$ cat src/rtl/rr_arbiter_pkg.sv
// Shared types and constants for the round-robin arbiter.
//   arb_st_t   : arbiter state encoding (idle / busy)
//   arb_idx_w  : width of a binary requester index for n requesters
//   ARB_MAX_N  : largest supported requester count
package arb_pkg;

   typedef enum logic {ARB_IDLE, ARB_BUSY} arb_st_t;

   localparam int ARB_MAX_N = 32;

   // Keep the index at least one bit wide so N=2 still gets a real vector.
   function automatic int arb_idx_w(input int n);
      return (n <= 2) ? 1 : $clog2(n);
   endfunction

endpackage

$ cat src/rtl/rr_arbiter_if.sv
// Request/grant bundle between N bus masters and the arbiter.
//   req     : per-requester request levels (master -> arbiter)
//   gnt     : one-hot grant, or all zeros (arbiter -> master)
//   gnt_vld : high when gnt is non-zero
//   gnt_id  : binary index of the granted requester, 0 when idle
// Modports: master (request side), slave (arbiter side).
interface rr_arbiter_if
   import arb_pkg::*;
#(
   parameter int N = 4
);
   localparam int IW = arb_idx_w(N);

   logic [N-1:0]  req;
   logic [N-1:0]  gnt;
   logic          gnt_vld;
   logic [IW-1:0] gnt_id;

   modport master (output req, input gnt, input gnt_vld, input gnt_id);
   modport slave  (input req, output gnt, output gnt_vld, output gnt_id);

endinterface

$ cat src/rtl/rr_arbiter_pick.sv
// Combinational rotated-priority search used by rr_arbiter.
//   req_i    : request vector
//   ptr_i    : index where the search starts (scans upward, wraps N-1 -> 0)
//   found_o  : at least one request set
//   idx_o    : binary index of the selected requester (0 when none)
//   onehot_o : one-hot form of idx_o (0 when none)
module rr_pick
   import arb_pkg::*;
#(
   parameter int N  = 4,
   parameter int IW = arb_idx_w(N)
) (
   input  logic [N-1:0]  req_i,
   input  logic [IW-1:0] ptr_i,
   output logic          found_o,
   output logic [IW-1:0] idx_o,
   output logic [N-1:0]  onehot_o
);

   logic [2*N-1:0] req_dbl;
   logic [N-1:0]   req_rot;
   logic [IW:0]    idx_sum;

   // Doubling the vector turns the modulo-N rotation into a plain shift.
   assign req_dbl = {req_i, req_i};
   assign req_rot = req_dbl[N-1:0] | '0;

   always_comb begin
      found_o  = 1'b0;
      idx_o    = '0;
      idx_sum  = '0;
      for (int k = 0; k < N; k++) begin
         if (!found_o && req_dbl[k + int'(ptr_i)]) begin
            found_o = 1'b1;
            idx_sum = {1'b0, ptr_i} + (IW+1)'(k);
            if (idx_sum >= (IW+1)'(N)) begin
               idx_sum = idx_sum - (IW+1)'(N);
            end
            idx_o = idx_sum[IW-1:0];
         end
      end
      onehot_o = found_o ? (N'(1) << idx_o) : '0;
   end

   logic unused_rot;
   assign unused_rot = ^req_rot;

endmodule

$ cat src/rtl/rr_arbiter.sv
// N-way round-robin arbiter with registered one-hot grant.
//   clk   : clock, all state on the rising edge
//   rst_n : synchronous active-low reset
//   bus   : rr_arbiter_if.slave (req in; gnt, gnt_vld, gnt_id out)
// Build option RR_ARBITER_HOLD_EN: when defined, the owner keeps the grant
// while it requests, for at most MAX_HOLD consecutive cycles per tenure.
// When undefined, a fresh round-robin pick is made on every edge.
//
// state    | meaning
// ARB_IDLE | no grant outstanding
// ARB_BUSY | one requester owns the grant (own_q)
module rr_arbiter
   import arb_pkg::*;
#(
   parameter int N        = 4,
   parameter int MAX_HOLD = 8
) (
   input  logic          clk,
   input  logic          rst_n,
   rr_arbiter_if.slave   bus
);

   localparam int IW = arb_idx_w(N);

   if (N < 2 || N > ARB_MAX_N) begin : g_bad_n
      $error("rr_arbiter: N out of range");
   end
   if (MAX_HOLD < 1 || MAX_HOLD > 255) begin : g_bad_hold
      $error("rr_arbiter: MAX_HOLD out of range");
   end

   arb_st_t       st_q, st_d;
   logic [IW-1:0] ptr_q, ptr_d;
   logic [IW-1:0] own_q, own_d;
   logic [N-1:0]  gnt_q, gnt_d;
   logic          vld_q, vld_d;
   logic [IW-1:0] id_q, id_d;
`ifdef RR_ARBITER_HOLD_EN
   localparam int HW = $clog2(MAX_HOLD + 1);
   logic [HW-1:0] hcnt_q, hcnt_d;
`endif

   logic          pick_found;
   logic [IW-1:0] pick_idx;
   logic [N-1:0]  pick_onehot;

   rr_pick #(.N(N), .IW(IW)) u_pick (
      .req_i    (bus.req),
      .ptr_i    (ptr_q),
      .found_o  (pick_found),
      .idx_o    (pick_idx),
      .onehot_o (pick_onehot)
   );

   always_ff @(posedge clk) begin
      if (!rst_n) begin
         st_q   <= ARB_IDLE;
         ptr_q  <= '0;
         own_q  <= '0;
         gnt_q  <= '0;
         vld_q  <= 1'b0;
         id_q   <= '0;
`ifdef RR_ARBITER_HOLD_EN
         hcnt_q <= '0;
`endif
      end else begin
         st_q   <= st_d;
         ptr_q  <= ptr_d;
         own_q  <= own_d;
         gnt_q  <= gnt_d;
         vld_q  <= vld_d;
         id_q   <= id_d;
`ifdef RR_ARBITER_HOLD_EN
         hcnt_q <= hcnt_d;
`endif
      end
   end

   always_comb begin
      st_d   = st_q;
      ptr_d  = ptr_q;
      own_d  = own_q;
      gnt_d  = gnt_q;
      vld_d  = vld_q;
      id_d   = id_q;
`ifdef RR_ARBITER_HOLD_EN
      hcnt_d = hcnt_q;
      // Owner still asking with tenure left: keep everything, count on.
      if (st_q == ARB_BUSY && bus.req[own_q] && (hcnt_q < HW'(MAX_HOLD))) begin
         hcnt_d = hcnt_q + HW'(1);
      end else
`endif
      // Idle, or a release from busy: both resolve through the same pick,
      // so a release with other requesters pending has no idle gap.
      if (pick_found) begin
         st_d  = ARB_BUSY;
         own_d = pick_idx;
         ptr_d = (pick_idx == IW'(N - 1)) ? '0 : pick_idx + IW'(1);
         gnt_d = pick_onehot;
         vld_d = 1'b1;
         id_d  = pick_idx;
`ifdef RR_ARBITER_HOLD_EN
         hcnt_d = HW'(1);
`endif
      end else begin
         st_d  = ARB_IDLE;
         gnt_d = '0;
         vld_d = 1'b0;
         id_d  = '0;
`ifdef RR_ARBITER_HOLD_EN
         hcnt_d = '0;
`endif
      end
   end

   assign bus.gnt     = gnt_q;
   assign bus.gnt_vld = vld_q;
   assign bus.gnt_id  = id_q;

endmodule

$ cat src/flat_wrapper.sv
// flat-port wrapper written by rule: the top's interface ports become plain ports
module rr_arbiter_flat import arb_pkg::*;
#(
   parameter int N        = 4,
   parameter int MAX_HOLD = 8
)
  (clk, rst_n, bus_req, bus_gnt, bus_gnt_vld, bus_gnt_id);
  rr_arbiter_if #(.N(N)) bus_i ();
  input  logic clk;
  input  logic rst_n;
  input wire logic [$bits(bus_i.req)-1:0] bus_req;
  output wire logic [$bits(bus_i.gnt)-1:0] bus_gnt;
  output wire logic [$bits(bus_i.gnt_vld)-1:0] bus_gnt_vld;
  output wire logic [$bits(bus_i.gnt_id)-1:0] bus_gnt_id;
  assign bus_i.req = bus_req;
  assign bus_gnt = bus_i.gnt;
  assign bus_gnt_vld = bus_i.gnt_vld;
  assign bus_gnt_id = bus_i.gnt_id;
  rr_arbiter #(.N(N), .MAX_HOLD(MAX_HOLD)) u_core (.clk(clk), .rst_n(rst_n), .bus(bus_i));
endmodule
$ cat config.mk
export PLATFORM = asap7
export DESIGN_NAME = rr_arbiter_flat
export DESIGN_NICKNAME = d
export VERILOG_FILES = /design/src/rtl/rr_arbiter_pkg.sv /design/src/rtl/rr_arbiter_if.sv /design/src/rtl/rr_arbiter_pick.sv /design/src/rtl/rr_arbiter.sv /design/src/flat_wrapper.sv
export SDC_FILE = /design/constraint.sdc
export NUM_CORES = 1
export LEC_CHECK = 0
export ABC_AREA = 0
export BUFFER_PORTS_ARGS = -buffer_cell BUFx4_ASAP7_75t_R
export CORE_MARGIN = 1
export CORE_UTILIZATION = 35
export CORNER = BC
export DETAILED_ROUTE_END_ITERATION = 12
export HOLD_SLACK_MARGIN = 12.0
export PLACE_DENSITY = 0.58
export SKIP_LAST_GASP = 1
export SLEW_MARGIN = 20
export SYNTH_ARGS = -nofsm -noshare
export SYNTH_HDL_FRONTEND = slang
export SYNTH_HIERARCHICAL = 1
export SYNTH_MINIMUM_KEEP_SIZE = 0
export SYNTH_SLANG_ARGS = --single-unit
$ cat constraint.sdc
# times in ps, capacitances in fF
create_clock -name clk -period 340 [get_ports clk]
set_input_delay 102 -clock clk [delete_from_list [all_inputs] [get_ports clk]]
set_output_delay 102 -clock clk [all_outputs]
set_load 5 [all_outputs]
==> impl_results.md, run 1 <==
- Run status: finished clean
- Library cell occupying the most area in the post-synthesis netlist: DFFHQNx1_ASAP7_75t_R
- Routability-driven placement congestion ratio: 0.4574
- DIE AREA: 42.60 um^2
- Nets@finish: 83
- WL per Instance: 1.028 um
- TritonCTS sink count: 9
- Setup skew after layout: 1.708 ps
- Peak VDD IR: 2633 uV
- Kind of launch point of the worst setup path: input port
- Fraction of post-synthesis cell area in the top cell type by area: 0.3659
- Gate count after technology mapping: 62
- Half-perimeter wire length after detailed placement: 88.20 um
- Total nets after synthesis: 68
- Biggest fanout along the worst timing path: 5
- Areal power density over the cells: 13490 nW/um^2
- Die Wd: 6.527 um
- Count of nets left with antenna violations after detail routing: 0
- Placeable Area: 19.36 um^2
- Routed length on M3: 49 um
- Setup repair after global routing missed its margin: false
- Highest signal layer in the routed design: M5
- Slew at the pin closest to its max-slew limit: 60.42 ps
- Wire length on M2: 43 um
- Pin count of the biggest net entering global routing: 12
- Synth cell count leaders: 13 x INVx1_ASAP7_75t_R, 9 x DFFHQNx1_ASAP7_75t_R, 7 x AO21x1_ASAP7_75t_R
- Final count of pins violating max slew: 0
- Endpoint class of the critical path: flop
- Final cell utilization of the core: 0.4849
- Seq/Total Area, Yosys: 0.3659
- Number of synthesis warnings: 34
- Flop and latch count out of synthesis: 9
- Share of layout cells above drive strength 1: 0.3421
- Number of hold violations in the final report: 0
- Primary FF master, synth: DFFHQNx1_ASAP7_75t_R
- M4 wire len: 12 um
- Routed vias: 516
- Root buffer cell: BUFx2_ASAP7_75t_R
- Post-synthesis instance area: 7.173 um^2
- Number of violations of the max-capacitance limit: 0
- Via count normalized by instance count: 4.778
- Required time of the worst setup path: 366 ps
- Clock network latency to the later pin of the worst-skew pair: 28 ps
- Final sum of negative setup slack: 0 ps
- Remaining global-route overflow: 0
- CTS Buf Count: 3
- Number of buffers inserted to repair setup after CTS: 0
- Worst min-delay path class: flop to flop
- Leading cell type by number of instances after synthesis: INVx1_ASAP7_75t_R
- Distinct cells, synth: 19
- Die outline height: 6.527 um
- Clock period minus worst slack: 223.1 ps
- Max Clk Rate: 4.483 GHz
- First-pass GRT wire length: 194 um
- Ys async rst share: 0
- Pre-antenna DRT Iters: 2
- Port buffer count: 12
- Starting density of the core: 0.3705
- Critical path class: input port to flop
- Layout-stage area growth over the synthesis result: 30.90%
- Cts hold-fix bufs: 0
- Number of design-rule violations left by the first detailed-router iteration: 3
- Number of setup violations in the final report: 0
- Drc violations: 0
- Filler cells: 118
- Post-cts sizing count: 0
- Site row count: 16
- Dominant cells by area after synthesis: DFFHQNx1_ASAP7_75t_R 37%, AO21x1_ASAP7_75t_R 8.5%, INVx1_ASAP7_75t_R 7.9%
- Overall track demand over capacity in global routing: 0.03603
- Total Wirelength: 111 um
- Max H-tree Level: 1
- I/O pin total: 13
- Antenna cell count: 0
- CTS tree: built
- Headroom to the max-slew limit: 0.8112
- Via count of the first global-routing pass: 454
- Maximum count of clock buffers along a single path: 2
- Final critical-path share of the clock period: 0.6561
- Static leakage: 5.253 nW
- Clock transition at the registers of the reported paths: 13 ps
- Post-Syn Area per Cell: 0.1157 um^2
- Data arrival, critical path: 250 ps
cell type report:
type                    count  area [um^2]  share of cell area
repair buffers             12        1.225              0.1304
well taps                  32       0.9331             0.09938
inverters                  15       0.7290             0.07764
multi-input cells          36        3.587              0.3820
clock buffers               4       0.2916             0.03106
flip-flops and latches      9        2.624              0.2795
cell families (layout without fill, tap and decap cells):
group	Yosys count	after routing	synth area share
buffers and inverters	17	31	0.1341
XOR/XNOR	1	1	0.02439
flip-flops	9	9	0.3659
AO/OA/AOI/OAI	19	19	0.2785
AND/OR/NAND/NOR	16	16	0.1972
cells in the final DEF (no fill, tap or decap):
cell                  netlist  layout
OA21x2_ASAP7_75t_R          3       3
NAND2x1_ASAP7_75t_R         5       5
OR4x1_ASAP7_75t_R           1       1
AO21x1_ASAP7_75t_R          7       7
INVx3_ASAP7_75t_R           1       1
AO221x1_ASAP7_75t_R         1       1
AO32x1_ASAP7_75t_R          1       1
BUFx2_ASAP7_75t_R           0       4
BUFx4_ASAP7_75t_R           0      12
NOR2x1_ASAP7_75t_R          2       2
INVx1_ASAP7_75t_R          13      13
XNOR2x1_ASAP7_75t_R         1       1
OR3x1_ASAP7_75t_R           1       1
AND3x1_ASAP7_75t_R          6       6
INVx4_ASAP7_75t_R           1       1
DFFHQNx1_ASAP7_75t_R        9       9
AOI21x1_ASAP7_75t_R         3       3
AND2x2_ASAP7_75t_R          1       1
OA211x2_ASAP7_75t_R         4       4
path summary, 6_finish.rpt:
check / startpoint / to / slack (ps) / cells past startpoint
worst max-delay path: bus_req[3] / u_core/ptr_q[1] / 117 / 8
worst min-delay path: u_core/ptr_q[0] / u_core/ptr_q[0] / 73 / 2
worst max register to register: u_core/ptr_q[1] / u_core/ptr_q[1] / 143 / 8
worst min register to register: u_core/ptr_q[0] / u_core/ptr_q[0] / 73 / 2
state kept, by name, indices dropped and copies added, names as in the netlist:
| name | flops |
|---|---|
| u_core/bus.gnt | 4 |
| u_core/bus.gnt_id | 2 |
| u_core/ptr_q | 2 |
| u_core/bus.gnt_vld | 1 |
per-stage QoR:
step           instance area (um^2)  setup WS (ps)   power [W]  hold slack [ps]  instances
2_1_floorplan                 7.173          108.9  0.00009049            52.59         62
3_3_place_gp                  9.098          81.93  0.00009840            71.46        104
3_5_place_dp                  9.098          80.98  0.00009875            72.41        104
4_1_cts                       9.390          117.8   0.0001271            72.89        108
5_1_grt                       9.390          114.3   0.0001304            75.92        108
6_report                      9.390          116.9   0.0001267            73.08        108
power by group:
part           switching [W]  internal (W)  total [W]
Clock              0.0000136     0.0000156  0.0000292
Sequential        0.00000124     0.0000465  0.0000477
Combinational      0.0000266     0.0000231  0.0000498
Total              0.0000415     0.0000852   0.000127
critical path: stages:
cell                 delay (ps)
BUFx4_ASAP7_75t_R            17
INVx1_ASAP7_75t_R            15
AO21x1_ASAP7_75t_R           19
AO32x1_ASAP7_75t_R           23
AOI21x1_ASAP7_75t_R          17
XNOR2x1_ASAP7_75t_R          20
NAND2x1_ASAP7_75t_R           6
OA211x2_ASAP7_75t_R          27
routing by layer:
layer,up-vias,track usage
M1,231,-
M2,255,0.07315
M3,24,0.06231
M4,6,0.01500
M5,0,0.02869
M6,0,0
M7,-,0
No activity file was read; power rests on OpenSTA's default activity.
==> inputs of run 2 (changes only) <==
Settings changed: PLACE_DENSITY 0.58 to 0.6.
Clock period 340 ps to 193 ps, I/O delays scaled along.
==> run 2 against run 1 <==
Die area stayed put. Global-route usage is 0.21 points higher. Flip-flop and latch count stayed put. Highest routed layer unchanged.
==> impl_results.md, run 2 (same netlist as run 1, synthesis figures left out) <==
- Setup repair after global routing missed its margin: false
- Hold Crit Depth: 2 (unchanged)
- Number of buffers inserted to repair setup after CTS: 0 (unchanged)
- CTS Buf Count: 3 (unchanged)
- TritonCTS sink count: 9 (unchanged)
- Number of hold violations in the final report: 0 (unchanged)
- Static leakage: 6.031 nW (+15%)
- Clock period minus worst slack: 184.6 ps
- Endpoint class of the critical path: flop
- Slew at the pin closest to its max-slew limit: 44.50 ps (-15.92 ps)
- Biggest fanout along the worst timing path: 4 (-1)
- Max stage delay on crit path: 37 ps (+9 ps)
- Slowest-stage cell, CP: DFFHQNx1_ASAP7_75t_R
- Total internal power: 0.0001623 W (+91%)
- Drc violations: 0 (unchanged)
- Routed vias: 577 (+12%)
- Starting density of the core: 0.3705 (unchanged)
- First-pass GRT wire length: 204 um (+5.2%)
- Switching share of power: 0.3194 (-0.007970)
- Number of setup violations in the final report: 0 (unchanged)
- WL per Instance: 1.008 um (-1.9%)
- Flop pwr share: 0.352 (-0.025)
- Total Wirelength: 119 um (+7.2%)
- Share of layout cells above drive strength 1: 0.4186 (+0.07650)
- Areal power density over the cells: 23230 nW/um^2 (+72%)
- Final sum of negative setup slack: 0 ps (unchanged)
- Reg-to-Reg Start: u_core/ptr_q[0]
- Cell count after placement: 114 (+9.6%)
- Setup slack after layout: 8.389 ps (-108.6 ps)
- Final cell utilization of the core: 0.5301 (+0.04518)
- Clock network latency to the later pin of the worst-skew pair: 28 ps (about the same)
- Logic pwr share: 0.433 (+0.040)
- Antenna cell count: 0 (unchanged)
- Max H-tree Level: 1 (unchanged)
- Max reg flops: 4 (unchanged)
- Max Clk Rate: 5.417 GHz
- Die Wd: 6.527 um (unchanged)
- Critical path class: flop to flop
- Data arrival, critical path: 212 ps (-37 ps)
- DIE AREA: 42.60 um^2 (unchanged)
- Final critical-path share of the clock period: 0.9565
- Worst setup path start: u_core/ptr_q[0]
- Peak VDD IR: 5360 uV (+100%)
- Root buffer cell: BUFx2_ASAP7_75t_R
- Remaining global-route overflow: 0 (unchanged)
- Number of design-rule violations left by the first detailed-router iteration: 3 (unchanged)
- Final cell count without fillers: 118 (+9.3%)
- Via count normalized by instance count: 4.890 (+2.3%)
- Pre-CTS setup slack: -6.773 ps (-87.76 ps)
- Pin count of the biggest net entering global routing: 10 (-2)
- Launch instance of the worst min-delay path: rst_n
- Number of violations of the max-capacitance limit: 0 (unchanged)
- Ordered list of cells on the worst path: INVx1, BUFx3, AO21x1, OA211x2, AOI21x1, XNOR2x1, NAND2x1, OA211x2
- I/O pin total: 13 (unchanged)
- Most used cells in the layout excluding fill and tap cells: 13 x INVx1_ASAP7_75t_R, 12 x BUFx4_ASAP7_75t_R, 10 x BUFx3_ASAP7_75t_R
- Cts hold-fix bufs: 0 (unchanged)
- Maximum count of clock buffers along a single path: 2 (unchanged)
- Post-Route Hold Slack: 50.17 ps (-22.91 ps)
- Worst Reg-to-Reg Cells: 8 (unchanged)
- CTS tree: built
- Routability-driven placement congestion ratio: 0.4585 (+0.24%)
- Die outline height: 6.527 um (unchanged)
- Worst min-delay path class: input port to flop
- Kind of launch point of the worst setup path: flop
- Count of nets left with antenna violations after detail routing: 0 (unchanged)
- Site row count: 16 (unchanged)
- Pre-antenna DRT Iters: 2 (unchanged)
- Required time of the worst setup path: 221 ps (-146 ps)
- CP most frequent cell: OA211x2_ASAP7_75t_R
- Nets@finish: 93 (+12%)
- Via count of the first global-routing pass: 549 (+21%)
- Placeable Area: 19.36 um^2 (unchanged)
- Layout-stage area growth over the synthesis result: 43.10%
- Setup skew after layout: 1.537 ps (-0.1701 ps)
- Run status: finished clean
- Post-cts sizing count: 0 (unchanged)
- Most common cell after layout, fill and taps aside: INVx1_ASAP7_75t_R
- Clock transition at the registers of the reported paths: 13 ps (about the same)
- Overall track demand over capacity in global routing: 0.03812 (+0.002089)
- Net switching power: 0.00007617 W (+84%)
- Half-perimeter wire length after detailed placement: 102.4 um (+16%)
- Final count of pins violating max slew: 0 (unchanged)
- Headroom to the max-slew limit: 0.8610 (+0.04976)
- Clk pwr share: 0.214 (-0.016)
- Port buffer count: 12 (unchanged)
run 2: cell count changes in the layout (fill, tap and decap cells not counted):
cell and change:
BUFx3_ASAP7_75t_R +10
run 2: routing by layer:
| metal | global-route usage | vias up | routed length (um) |
|---|---|---|---|
| M1 | - | 250 | - |
| M2 | 0.06334 | 290 | 41 |
| M3 | 0.07447 | 30 | 57 |
| M4 | 0.01200 | 7 | 11 |
| M5 | 0.03893 | 0 | 8 |
| M6 | 0 | 0 | 0 |
| M7 | 0 | - | 0 |
run 2: through the flow:
stage | cell area [um^2] | total power [W]
after floorplan | 7.173 | 0.0001594
after CTS | 10.26 | 0.0002393
after detailed placement | 9.973 | 0.0001895
after global placement | 9.973 | 0.0001889
after global routing | 10.26 | 0.0002457
final | 10.26 | 0.0002385
run 2: critical path: cells and delay by family (launching register included):
family	cells	cell delay, ps
xor gates and xnor gates	1	18
and+or+nand+nor	1	7
buffers and inverters	2	39
AOI/OAI and AO/OA	4	82
DFF	1	37
run 2: cell type report:
cell class                 instances  area (um^2)
clock buffer                       4       0.2916
sequential                         9        2.624
timing repair buffer              22        2.100
inverter                          15       0.7290
fill                             118        9.098
tap                               32       0.9331
multi-input combinational         36        3.587
run 2: path summary, 6_finish.rpt:
check / end / slack (ps)
hold reg to reg: u_core/ptr_q[0] / 65
setup reg to reg: u_core/ptr_q[1] / 8
setup / recovery: u_core/ptr_q[1] / 8
hold / removal: u_core/bus.gnt[0] / 50
run 2: power groups by stage:
| stage | clock network (W) | logic (W) | registers [W] |
|---|---|---|---|
| detailed placement | 0 | 0.000103 | 0.0000861 |
| finish | 0.0000511 | 0.000103 | 0.0000840 |
| CTS | 0.0000518 | 0.000103 | 0.0000841 |
| global route | 0.0000545 | 0.000107 | 0.0000842 |
| global placement | 0 | 0.000103 | 0.0000861 |
| floorplan | 0 | 0.0000735 | 0.0000859 |
==> inputs of run 3 (changes only) <==
Settings changed: GPL_ROUTABILITY_DRIVEN set to 1, PLACE_DENSITY 0.6 to not set, PLACE_DENSITY_LB_ADDON set to 0.05.
==> run 3 against run 2 <==
Hold slack improved by 0.10 ps. Power about the same. Clock power increased by 1%. Combinational power about the same. Clock skew rose by 0.33 ps. First-iteration DRC count grew to 4.0 times the previous value. Sequential share of layout area decreased by 0.073 points. Largest power group unchanged.
==> impl_results.md, run 3 (same netlist as run 1, synthesis figures left out) <==
- Run status: finished clean
- Cts hold-fix bufs: 0 (unchanged)
- Ordered list of cells on the worst path: INVx1, BUFx6f, AO21x1, AO32x1, AOI21x1, XNOR2x1, NAND2x1, OA211x2
- Pin count of the biggest net entering global routing: 12 (+2)
- Hold Crit Depth: 2 (unchanged)
- Number of setup violations in the final report: 0 (unchanged)
- Placeable Area: 19.36 um^2 (unchanged)
- Wire length on M2: 41 um (unchanged)
- Headroom to the max-slew limit: 0.8512 (-0.009782)
- TritonCTS sink count: 9 (unchanged)
- First-pass GRT wire length: 214 um (+4.9%)
- Routed length on M3: 57 um (unchanged)
- Max H-tree Level: 1 (unchanged)
- Post-layout power: 0.0002387 W (about the same)
- Nets@finish: 92 (-1.1%)
- Clock period minus worst slack: 183.8 ps (-0.7667 ps)
- CTS tree: built
- Layout-stage area growth over the synthesis result: 43.50%
- Starting density of the core: 0.3705 (unchanged)
- Root buffer cell: BUFx2_ASAP7_75t_R
- Required time of the worst setup path: 221 ps (about the same)
- Critical path class: flop to flop
- Hold Path End: u_core/bus.gnt_id[1]
- Via count of the first global-routing pass: 568 (+3.5%)
- Half-perimeter wire length after detailed placement: 101.1 um (-1.3%)
- Final sum of negative setup slack: 0 ps (unchanged)
- Areal power density over the cells: 23180 nW/um^2 (-0.20%)
- Peak VDD IR: 4521 uV (-16%)
- Slowest-stage cell, CP: DFFHQNx1_ASAP7_75t_R
- Biggest fanout along the worst timing path: 6 (+2)
- Final critical-path share of the clock period: 0.9526 (-0.003973)
- Setup slack after layout: 9.156 ps (+0.7667 ps)
- Post-Route Hold Slack: 50.27 ps (+0.1011 ps)
- Final count of pins violating max slew: 0 (unchanged)
- Share of layout cells above drive strength 1: 0.4118 (-0.006840)
- Count of nets left with antenna violations after detail routing: 0 (unchanged)
- Most common cell after layout, fill and taps aside: INVx1_ASAP7_75t_R
- Pre-CTS setup slack: -6.153 ps (+0.6196 ps)
- Data arrival, critical path: 212 ps (about the same)
- Most used cells in the layout excluding fill and tap cells: 13 x INVx1_ASAP7_75t_R, 12 x BUFx4_ASAP7_75t_R, 9 x DFFHQNx1_ASAP7_75t_R
- Number of design-rule violations left by the first detailed-router iteration: 12 (+9)
- Routed vias: 562 (-2.6%)
- Kind of launch point of the worst setup path: flop
- WL per Instance: 0.9915 um (-1.7%)
- Endpoint class of the critical path: flop
- Routability-driven placement congestion ratio: 0.4613 (+0.61%)
- Static leakage: 6.175 nW (+2.4%)
- Die outline height: 6.527 um (unchanged)
- I/O pin total: 13 (unchanged)
- Max stage delay on crit path: 36 ps (about the same)
- R2R setup slack: 9 ps (about the same)
- Number of buffers inserted to repair setup after CTS: 0 (unchanged)
- Via count normalized by instance count: 4.803 (-1.8%)
- CTS Buf Count: 3 (unchanged)
- Clock transition at the registers of the reported paths: 13 ps (about the same)
- Setup repair after global routing missed its margin: false
- M4 wire len: 10 um (-9.1%)
- Post-cts sizing count: 0 (unchanged)
- Worst Reg-to-Reg Cells: 8 (unchanged)
- Max reg flops: 4 (unchanged)
- Site row count: 16 (unchanged)
- Drc violations: 0 (unchanged)
- Number of hold violations in the final report: 0 (unchanged)
- Die Wd: 6.527 um (unchanged)
- Post-DP Area: 10.00 um^2 (+0.29%)
- Port buffer count: 12 (unchanged)
- Slew at the pin closest to its max-slew limit: 47.63 ps (+3.130 ps)
- Max Clk Rate: 5.439 GHz (+0.42%)
- DIE AREA: 42.60 um^2 (unchanged)
- Number of violations of the max-capacitance limit: 0 (unchanged)
- Setup skew after layout: 1.870 ps (+0.3326 ps)
- Reg2Reg Capture Point: u_core/ptr_q[1]
- Maximum count of clock buffers along a single path: 2 (unchanged)
- Remaining global-route overflow: 0 (unchanged)
- Post-route cell area: 10.29 um^2 (+0.28%)
- Clock network latency to the later pin of the worst-skew pair: 28 ps (about the same)
- Launch instance of the worst min-delay path: rst_n
- Antenna cell count: 0 (unchanged)
- Pre-antenna DRT Iters: 2 (unchanged)
- Overall track demand over capacity in global routing: 0.03916 (+0.001044)
- Total Wirelength: 116 um (-2.5%)
- Reg-to-Reg Start: u_core/ptr_q[1]
- Worst min-delay path class: input port to flop
run 3: cell count changes in the layout (fill, tap and decap cells not counted):
cell                delta
BUFx6f_ASAP7_75t_R     +2
BUFx3_ASAP7_75t_R      -3
run 3: routing by layer:
layer | vias to the layer above | share of wire | track usage
M1 | 248 | - | -
M2 | 287 | 0.35 | 0.07136
M3 | 21 | 0.49 | 0.07827
M4 | 6 | 0.086 | 0.01100
M5 | 0 | 0.052 | 0.03176
M6 | 0 | 0 | 0
M7 | - | 0 | 0
run 3: final cells by class:
cell class	count	area [um^2]
clock buffers	4	0.2916
fillers	115	9.069
inverters	15	0.7290
multi-input cells	36	3.587
flip-flops and latches	9	2.624
well taps	32	0.9331
repair buffers	21	2.129
run 3: worst max-delay path: cells and delay by family (launching register included):
kind            cells  cell delay, ps
compound gates      4              77
flops               1              36
simple gates        1               7
buf+inv             2              42
xor+xnor            1              19
run 3: metrics by stage:
step                      utilization  instances
final                          0.5316        117
after global routing           0.5316        117
after CTS                      0.5316        117
after detailed placement       0.5166        113
after global placement         0.5166        113
after floorplan                     -         62
run 3: worst max path at each step:
stage	startpoint	to	slack [ps]	depth (start not counted)
2_1_floorplan	u_core/ptr_q[0]	u_core/ptr_q[1]	3	8
3_3_place_gp	bus_req[3]	u_core/ptr_q[1]	-6	8
3_5_place_dp	bus_req[3]	u_core/ptr_q[1]	-6	8
4_1_cts	u_core/ptr_q[0]	u_core/ptr_q[1]	10	8
5_1_grt	u_core/ptr_q[1]	u_core/ptr_q[1]	2	8
6_report	u_core/ptr_q[1]	u_core/ptr_q[1]	9	8
run 3: report_power, final:
part	internal (W)	leakage [nW]	total [W]	switching, W
logic	0.0000533	4.56	0.000103	0.0000499
registers	0.0000819	1.45	0.0000839	0.00000201
clock network	0.0000274	0.174	0.0000516	0.0000242
total	0.000163	6.18	0.000239	0.0000761
